===== src/rtl/datapath_pkg.sv =====
`default_nettype none
// ============================================================================
// Module   : datapath_pkg
// Brief    : Shared types and constants for the multi-cycle datapath:
//            opcodes, FSM state encoding, instruction field positions and
//            ALU control codes.
// Revision : 1.0 - initial release
// ============================================================================
package datapath_pkg;

    // Instruction opcodes (op field, bits [31:28]); unlisted values are NOPs
    typedef enum logic [3:0] {
        OP_ADD  = 4'h0,
        OP_ADDI = 4'h1,
        OP_SUB  = 4'h2,
        OP_LW   = 4'h3,
        OP_SW   = 4'h4,
        OP_AND  = 4'h5,
        OP_OR   = 4'h6,
        OP_NOR  = 4'h7,
        OP_SLT  = 4'h8,
        OP_BEQ  = 4'h9,
        OP_HALT = 4'hF
    } opcode_e;

    // FSM state encoding
    typedef logic [2:0] state_t;
    localparam logic [2:0] C_ST_IDLE   = 3'd0;
    localparam logic [2:0] C_ST_FETCH  = 3'd1;
    localparam logic [2:0] C_ST_DECODE = 3'd2;
    localparam logic [2:0] C_ST_EXEC   = 3'd3;
    localparam logic [2:0] C_ST_MEM    = 3'd4;
    localparam logic [2:0] C_ST_WB     = 3'd5;
    localparam logic [2:0] C_ST_HALT   = 3'd6;

    // Instruction field positions
    localparam int C_OP_LSB  = 28;
    localparam int C_OP_W    = 4;
    localparam int C_RS_LSB  = 24;
    localparam int C_RT_LSB  = 20;
    localparam int C_RD_LSB  = 16;
    localparam int C_IMM_LSB = 0;
    localparam int C_IMM_W   = 16;

    // ALU operation select
    typedef enum logic [2:0] {
        ALU_AND = 3'd0,
        ALU_OR  = 3'd1,
        ALU_ADD = 3'd2,
        ALU_NOR = 3'd3,
        ALU_SUB = 3'd4,
        ALU_SLT = 3'd5
    } alu_ctrl_e;

    // Map an opcode to the ALU operation it needs (address calc uses ADD)
    function automatic alu_ctrl_e alu_ctrl_of(input logic [3:0] op);
        alu_ctrl_e ctrl;
        case (op)
            OP_SUB, OP_BEQ: ctrl = ALU_SUB;
            OP_AND:         ctrl = ALU_AND;
            OP_OR:          ctrl = ALU_OR;
            OP_NOR:         ctrl = ALU_NOR;
            OP_SLT:         ctrl = ALU_SLT;
            default:        ctrl = ALU_ADD;
        endcase
        return ctrl;
    endfunction

endpackage
`default_nettype wire


===== src/rtl/mc_regfile.sv =====
`default_nettype none
// ============================================================================
// Module   : mc_regfile
// Brief    : Register file with two async read ports, an async debug read
//            port and one synchronous write port. Register 0 is never
//            written, so it always reads as zero. Async reset clears all.
// Revision : 1.0 - initial release
// ============================================================================
module mc_regfile
    import datapath_pkg::*;
#(
    parameter int XLEN = 32,
    parameter int NREG = 16,
    localparam int AW  = $clog2(NREG)
) (
    input  logic            clk,
    input  logic            rst,
    input  logic [AW-1:0]   raddr_a,
    output logic [XLEN-1:0] rdata_a,
    input  logic [AW-1:0]   raddr_b,
    output logic [XLEN-1:0] rdata_b,
    input  logic [AW-1:0]   dbg_raddr,
    output logic [XLEN-1:0] dbg_rdata,
    input  logic            we,
    input  logic [AW-1:0]   waddr,
    input  logic [XLEN-1:0] wdata
);

    logic [XLEN-1:0] r_regs [NREG];

    // Storage: cleared on reset, writes to register 0 are dropped
    always_ff @(posedge clk or posedge rst) begin
        if (rst) begin
            for (int i = 0; i < NREG; i++) begin
                r_regs[i] <= '0;
            end
        end else if (we && (waddr != '0)) begin
            r_regs[waddr] <= wdata;
        end
    end

    assign rdata_a   = r_regs[raddr_a];
    assign rdata_b   = r_regs[raddr_b];
    assign dbg_rdata = r_regs[dbg_raddr];

endmodule
`default_nettype wire


===== src/rtl/multicycle_datapath.sv =====
`default_nettype none
// ============================================================================
// Module   : multicycle_datapath
// Brief    : Multi-cycle processor datapath and controller. Instructions run
//            through FETCH/DECODE/EXEC/[MEM]/[WB]; instruction and data
//            memories are reached over req/ack handshakes so wait states
//            simply extend the FETCH or MEM state.
// Revision : 1.0 - initial release
// ============================================================================
module multicycle_datapath
    import datapath_pkg::*;
#(
    parameter int XLEN = 32,
    parameter int NREG = 16,
    parameter int PC_W = 8,
    parameter int DA_W = 8,
    localparam int AW  = $clog2(NREG)
) (
    input  logic            clk,
    input  logic            rst,
    output logic            imem_req,
    output logic [PC_W-1:0] imem_addr,
    input  logic            imem_ack,
    input  logic [31:0]     imem_rdata,
    output logic            dmem_req,
    output logic            dmem_we,
    output logic [DA_W-1:0] dmem_addr,
    output logic [XLEN-1:0] dmem_wdata,
    input  logic            dmem_ack,
    input  logic [XLEN-1:0] dmem_rdata,
    output logic            retire,
    output logic            halted,
    output logic [PC_W-1:0] pc,
    input  logic [AW-1:0]   dbg_raddr,
    output logic [XLEN-1:0] dbg_rdata
);

    state_t          r_state;
    logic [PC_W-1:0] r_pc;
    logic [31:0]     r_ir;
    logic [XLEN-1:0] r_a;
    logic [XLEN-1:0] r_b;
    logic [XLEN-1:0] r_alu;
    logic [XLEN-1:0] r_mdr;

    logic [3:0]      w_op;
    logic [AW-1:0]   w_rs;
    logic [AW-1:0]   w_rt;
    logic [AW-1:0]   w_rd;
    logic [XLEN-1:0] w_imm;
    logic [XLEN-1:0] w_rs_data;
    logic [XLEN-1:0] w_rt_data;
    logic [XLEN-1:0] w_alu_b;
    logic [XLEN-1:0] w_alu_res;
    logic [PC_W-1:0] w_pc4;
    logic [PC_W-1:0] w_br_tgt;
    logic            w_is_rtype;
    logic            w_uses_imm;
    logic            w_is_nop;
    logic            w_rf_we;
    logic [AW-1:0]   w_rf_waddr;
    logic [XLEN-1:0] w_rf_wdata;

    // Instruction field extraction
    assign w_op  = r_ir[C_OP_LSB +: C_OP_W];
    assign w_rs  = r_ir[C_RS_LSB +: AW];
    assign w_rt  = r_ir[C_RT_LSB +: AW];
    assign w_rd  = r_ir[C_RD_LSB +: AW];
    assign w_imm = XLEN'($signed(r_ir[C_IMM_LSB +: C_IMM_W]));

    // PC arithmetic wraps naturally at PC_W bits
    assign w_pc4    = r_pc + PC_W'(4);
    assign w_br_tgt = w_pc4 + PC_W'(w_imm << 2);

    // Opcode classification
    always_comb begin
        w_is_rtype = 1'b0;
        w_uses_imm = 1'b0;
        w_is_nop   = 1'b0;
        case (w_op)
            OP_ADD, OP_SUB, OP_AND, OP_OR, OP_NOR, OP_SLT: w_is_rtype = 1'b1;
            OP_ADDI, OP_LW, OP_SW:                         w_uses_imm = 1'b1;
            OP_BEQ, OP_HALT:                               ;
            default:                                       w_is_nop   = 1'b1;
        endcase
    end

    // ALU: second operand is the immediate for ADDI/LW/SW, else B
    assign w_alu_b = w_uses_imm ? w_imm : r_b;

    // ALU operation select
    always_comb begin
        w_alu_res = '0;
        case (alu_ctrl_of(w_op))
            ALU_AND: w_alu_res = r_a & w_alu_b;
            ALU_OR:  w_alu_res = r_a | w_alu_b;
            ALU_NOR: w_alu_res = ~(r_a | w_alu_b);
            ALU_SUB: w_alu_res = r_a - w_alu_b;
            ALU_SLT: w_alu_res = XLEN'(r_a < w_alu_b);
            default: w_alu_res = r_a + w_alu_b;
        endcase
    end

    // Register write-back: R-type targets rd, ADDI/LW target rt
    assign w_rf_we    = (r_state == C_ST_WB);
    assign w_rf_waddr = w_is_rtype ? w_rd : w_rt;
    assign w_rf_wdata = (w_op == OP_LW) ? r_mdr : r_alu;

    mc_regfile #(
        .XLEN (XLEN),
        .NREG (NREG)
    ) u_regfile (
        .clk       (clk),
        .rst       (rst),
        .raddr_a   (w_rs),
        .rdata_a   (w_rs_data),
        .raddr_b   (w_rt),
        .rdata_b   (w_rt_data),
        .dbg_raddr (dbg_raddr),
        .dbg_rdata (dbg_rdata),
        .we        (w_rf_we),
        .waddr     (w_rf_waddr),
        .wdata     (w_rf_wdata)
    );

    // Controller FSM plus PC, IR, A/B, ALU-out and MDR registers
    always_ff @(posedge clk or posedge rst) begin
        if (rst) begin
            r_state <= C_ST_IDLE;
            r_pc    <= '0;
            r_ir    <= '0;
            r_a     <= '0;
            r_b     <= '0;
            r_alu   <= '0;
            r_mdr   <= '0;
        end else begin
            case (r_state)
                C_ST_IDLE: r_state <= C_ST_FETCH;
                C_ST_FETCH: begin
                    if (imem_ack) begin
                        r_ir    <= imem_rdata;
                        r_state <= C_ST_DECODE;
                    end
                end
                C_ST_DECODE: begin
                    r_a     <= w_rs_data;
                    r_b     <= w_rt_data;
                    r_state <= C_ST_EXEC;
                end
                C_ST_EXEC: begin
                    r_alu <= w_alu_res;
                    if (w_op == OP_BEQ) begin
                        r_pc    <= (r_a == r_b) ? w_br_tgt : w_pc4;
                        r_state <= C_ST_FETCH;
                    end else if (w_is_nop) begin
                        r_pc    <= w_pc4;
                        r_state <= C_ST_FETCH;
                    end else if (w_op == OP_LW || w_op == OP_SW) begin
                        r_state <= C_ST_MEM;
                    end else if (w_op == OP_HALT) begin
                        r_state <= C_ST_HALT;
                    end else begin
                        r_state <= C_ST_WB;
                    end
                end
                C_ST_MEM: begin
                    if (dmem_ack) begin
                        if (w_op == OP_LW) begin
                            r_mdr   <= dmem_rdata;
                            r_state <= C_ST_WB;
                        end else begin
                            r_pc    <= w_pc4;
                            r_state <= C_ST_FETCH;
                        end
                    end
                end
                C_ST_WB: begin
                    r_pc    <= w_pc4;
                    r_state <= C_ST_FETCH;
                end
                C_ST_HALT: r_state <= C_ST_HALT;
                default:   r_state <= C_ST_IDLE;
            endcase
        end
    end

    // Handshake outputs are decoded from state so reset drops them at once;
    // the held registers keep addr/data stable while a request waits
    assign imem_req   = (r_state == C_ST_FETCH);
    assign imem_addr  = imem_req ? r_pc : '0;
    assign dmem_req   = (r_state == C_ST_MEM);
    assign dmem_we    = dmem_req && (w_op == OP_SW);
    assign dmem_addr  = dmem_req ? r_alu[DA_W-1:0] : '0;
    assign dmem_wdata = dmem_req ? r_b : '0;

    assign retire = ((r_state == C_ST_EXEC) && ((w_op == OP_BEQ) || w_is_nop))
                  || ((r_state == C_ST_MEM) && dmem_ack && (w_op == OP_SW))
                  || (r_state == C_ST_WB);
    assign halted = (r_state == C_ST_HALT);
    assign pc     = r_pc;

endmodule
`default_nettype wire


===== config.mk =====
export PLATFORM = ihp-sg13g2
export DESIGN_NAME = multicycle_datapath
export DESIGN_NICKNAME = d
export VERILOG_FILES = /design/src/rtl/datapath_pkg.sv /design/src/rtl/mc_regfile.sv /design/src/rtl/multicycle_datapath.sv
export SDC_FILE = /design/constraint.sdc
export NUM_CORES = 2
export LEC_CHECK = 0
export BUFFER_PORTS_ARGS = -buffer_cell sg13g2_buf_2
export CAP_MARGIN = 25
export CORE_MARGIN = 18
export CORE_UTILIZATION = 30
export DETAILED_ROUTE_END_ITERATION = 8
export SLEW_MARGIN = 20
export SYNTH_ARGS = -nofsm -noshare
export SYNTH_HDL_FRONTEND = slang
export SYNTH_SLANG_ARGS = --single-unit

===== constraint.sdc =====
create_clock -name clk -period 34.8 [get_ports clk]
set_input_delay 6.96 -clock clk [delete_from_list [all_inputs] [get_ports clk]]
set_output_delay 6.96 -clock clk [all_outputs]
set_load 0.005 [all_outputs]

==> results.ini <==
[power]
p_total_mw=3.88
cellPowerDensity_nw_per_um2=46.5
leakage_nw=11300
vdd_ir_drop_max_v=0.00102

[clock_tree]
cts.htree.levels=4
cts_resized=0
cts_root_buffer=buf_16
cts_buffers=99
clk_latency_ns=0.36
cts_tree=built
cts_buffer_depth=3
cts.sinks=649
ctsHoldBuffers=0
cts_setup_buffers=0
path_clk_slew_ns=0.03

[route]
via_count=36000
dr.pass1.iters=5
drt_iter0_markers=2595
viasPerCell=7.78
wirelength_mm=201
wl_per_cell_um=43.5
ant_nets=0
drc=0

[critical_path]
worstSetupEndpointType=output port
worst-setup-path-type=input port to output port
required_ns=27.84
r2r-end=r_alu[30]$_DFFE_PP0P_
r2r-start=r_ir[30]$_DFFE_PP0P_
crit_end=dbg_rdata[23]
cp_max_fo=8
worst_ep_arrival_time_ns=9.44
reg2reg_slack_ns=29.61
cp-start-kind=input port
ff2ff_path_depth=20
crit_start=dbg_raddr[0]

[global_route]
grt_pass1_wl_mm=289
grt_usage=0.0851
grt_pass1_vias=35200
overflow=0
grt_start_max_net_pins=17
grt_antenna_before_repair=2

[synth]
synth_top_area_frac=0.411
yosysUniqueCellTypes=41
synth_commonest_cells=dfrbpq_1 (649), buf_1 (530), nor2_1 (478), a21oi_1 (466), mux4_1 (384)
ys_ff_latch=649
synth_area_leaders=dfrbpq_1 (41%), mux4_1 (19%), a21oi_1 (5.5%), buf_1 (5.0%), mux2_1 (4.8%)
netlist_area_um2=77300
netlist_instances=4354
ys.flop_type=dfrbpq_1
ys_seq_area_frac=0.411
ys.warnings.count=1
postSynthAreaPerCell_um2=17.8
yosysMostFrequentCell=dfrbpq_1
yosysTopAreaCell=dfrbpq_1

[sta]
layout_min_cycle_time_ns=16.40
fin_ws_ns=18.40
fmax_mhz=61.0
drv_slew=0
rsz0062_at_grt=false
whs_ns=0.287
maxSlewHeadroom=0.731
skew_ns=0.0176
final-setup-viol-count=0
drv_fanout=1
worst_slew_pin_slew_ns=0.674
fin_crit_sh=0.471
setup-tns-final_ns=0
hold_viol=0

[floorplanning]
start_util=0.301
die_w_um=544
rows=134
core_um2=257000
die_h_um=544
ios=165
tap_cells=0
dieArea_um2=295000

[run_status]
status=complete, but fails checks
violations=max-fanout violations

[min_path]
worst_hold_startpoint=r_alu[18]$_DFFE_PP0P_
hold_class=register to register
hold_path_depth=2

[placed_design]
numPortBuffers=160
post-place-cells=4517
finalWeightedCongestion=0.513
pre_cts_ws_ns=18.43
post-dp-hpwl_mm=160

[finish]
area_growth_pct=7.99
final_cells=4632
nNetsFinal=4690
n_antenna_cell=0
fillers=16300
drive_gt1_frac=0.0617

[run]
drv_cap=0

[layer usage]
metal   wire length [µm]  global-route usage  part of all wire  vias to the layer above
Metal1                 -                   -                 -                    17000
Metal2             95200               0.197              0.47                    17600
Metal3             95400               0.146              0.47                     1451
Metal4             10200             0.00254             0.051                       45
Metal5               382                   0            0.0019                        -
[sequential cells by signal, indices dropped and copies added (netlist names)]
| name | cells |
|---|---|
| r_ir | 32 |
| r_a | 32 |
| r_state | 3 |
| r_alu | 32 |
| r_mdr | 32 |
| r_b | 32 |
| pc | 6 |
| u_regfile.r_regs | 480 |
[where the power goes]
group | switching, mW | internal, mW
combinational | 0.858 | 0.777
clock | 0.240 | 0.475
sequential | 0.189 | 1.33
total | 1.29 | 2.58
[logic make-up after synthesis]
family,Yosys count,synth area share
xor+xnor,93,0.0175
mux,590,0.238
buf+inv,770,0.0747
compound gates,1080,0.136
simple gates,1171,0.122
flops,649,0.411
other cells,1,0.0000939
[critical path, stage by stage]
cell and delay (ns):
buf_2 0.06, buf_1 0.25, buf_1 0.26, buf_1 0.30, buf_1 0.29, buf_1 0.32
buf_1 0.35, mux4_1 0.32, mux4_1 0.23, buf_2 0.10
[stage by stage]
| step | utilization | instance area (µm²) |
|---|---|---|
| global placement | 0.305 | 78300 |
| detailed placement | 0.305 | 78300 |
| finish | 0.325 | 83500 |
| CTS | 0.325 | 83500 |
| floorplan | - | 77300 |
| global route | 0.325 | 83500 |
[placed cells by master (no fill, tap or decap), types with 2 or more instances in the layout]
cell,synthesis,routed
and3_1,14,14
xor2_1,46,46
nand4_1,21,21
a21o_1,46,46
buf_2,38,160
nand2_1,309,309
xnor2_1,47,47
buf_1,530,606
nor3_1,43,43
nor4_1,20,20
nor4_2,2,2
a221oi_1,48,48
a21o_2,2,2
nor2b_1,28,28
and2_1,97,97
or2_1,15,15
buf_16,1,114
or3_1,3,3
or4_1,5,5
mux2_1,206,206
mux4_1,384,384
nor2_1,478,478
a21oi_1,466,466
nand2b_1,53,53
inv_1,162,163
dfrbpq_1,649,649
nand3b_1,9,9
o21ai_1,352,352
and4_1,5,5
nand3_1,64,64
tielo,1,4
a22oi_1,165,165
inv_2,2,2
[worst min path at each step]
stage | end | slack, ns
after floorplan | r_alu[14]$_DFFE_PP0P_ | 0.26
after global placement | r_alu[9]$_DFFE_PP0P_ | 0.28
after detailed placement | r_alu[18]$_DFFE_PP0P_ | 0.28
after CTS | r_alu[18]$_DFFE_PP0P_ | 0.29
after global routing | pc[7]$_DFFE_PP0P_ | 0.31
final | r_alu[18]$_DFFE_PP0P_ | 0.29
[layout make-up]
class,count,area (µm²),share of cell area
inverters,164,896,0.0107
multi-input cells,2934,39700,0.476
clock buffers,114,5170,0.0620
flip-flops and latches,649,31800,0.381
tie cells,4,29.0,0.000348
repair buffers,766,5850,0.0701
clock inverters,1,5.44,0.0000652
(Power assumes the default switching activity.)
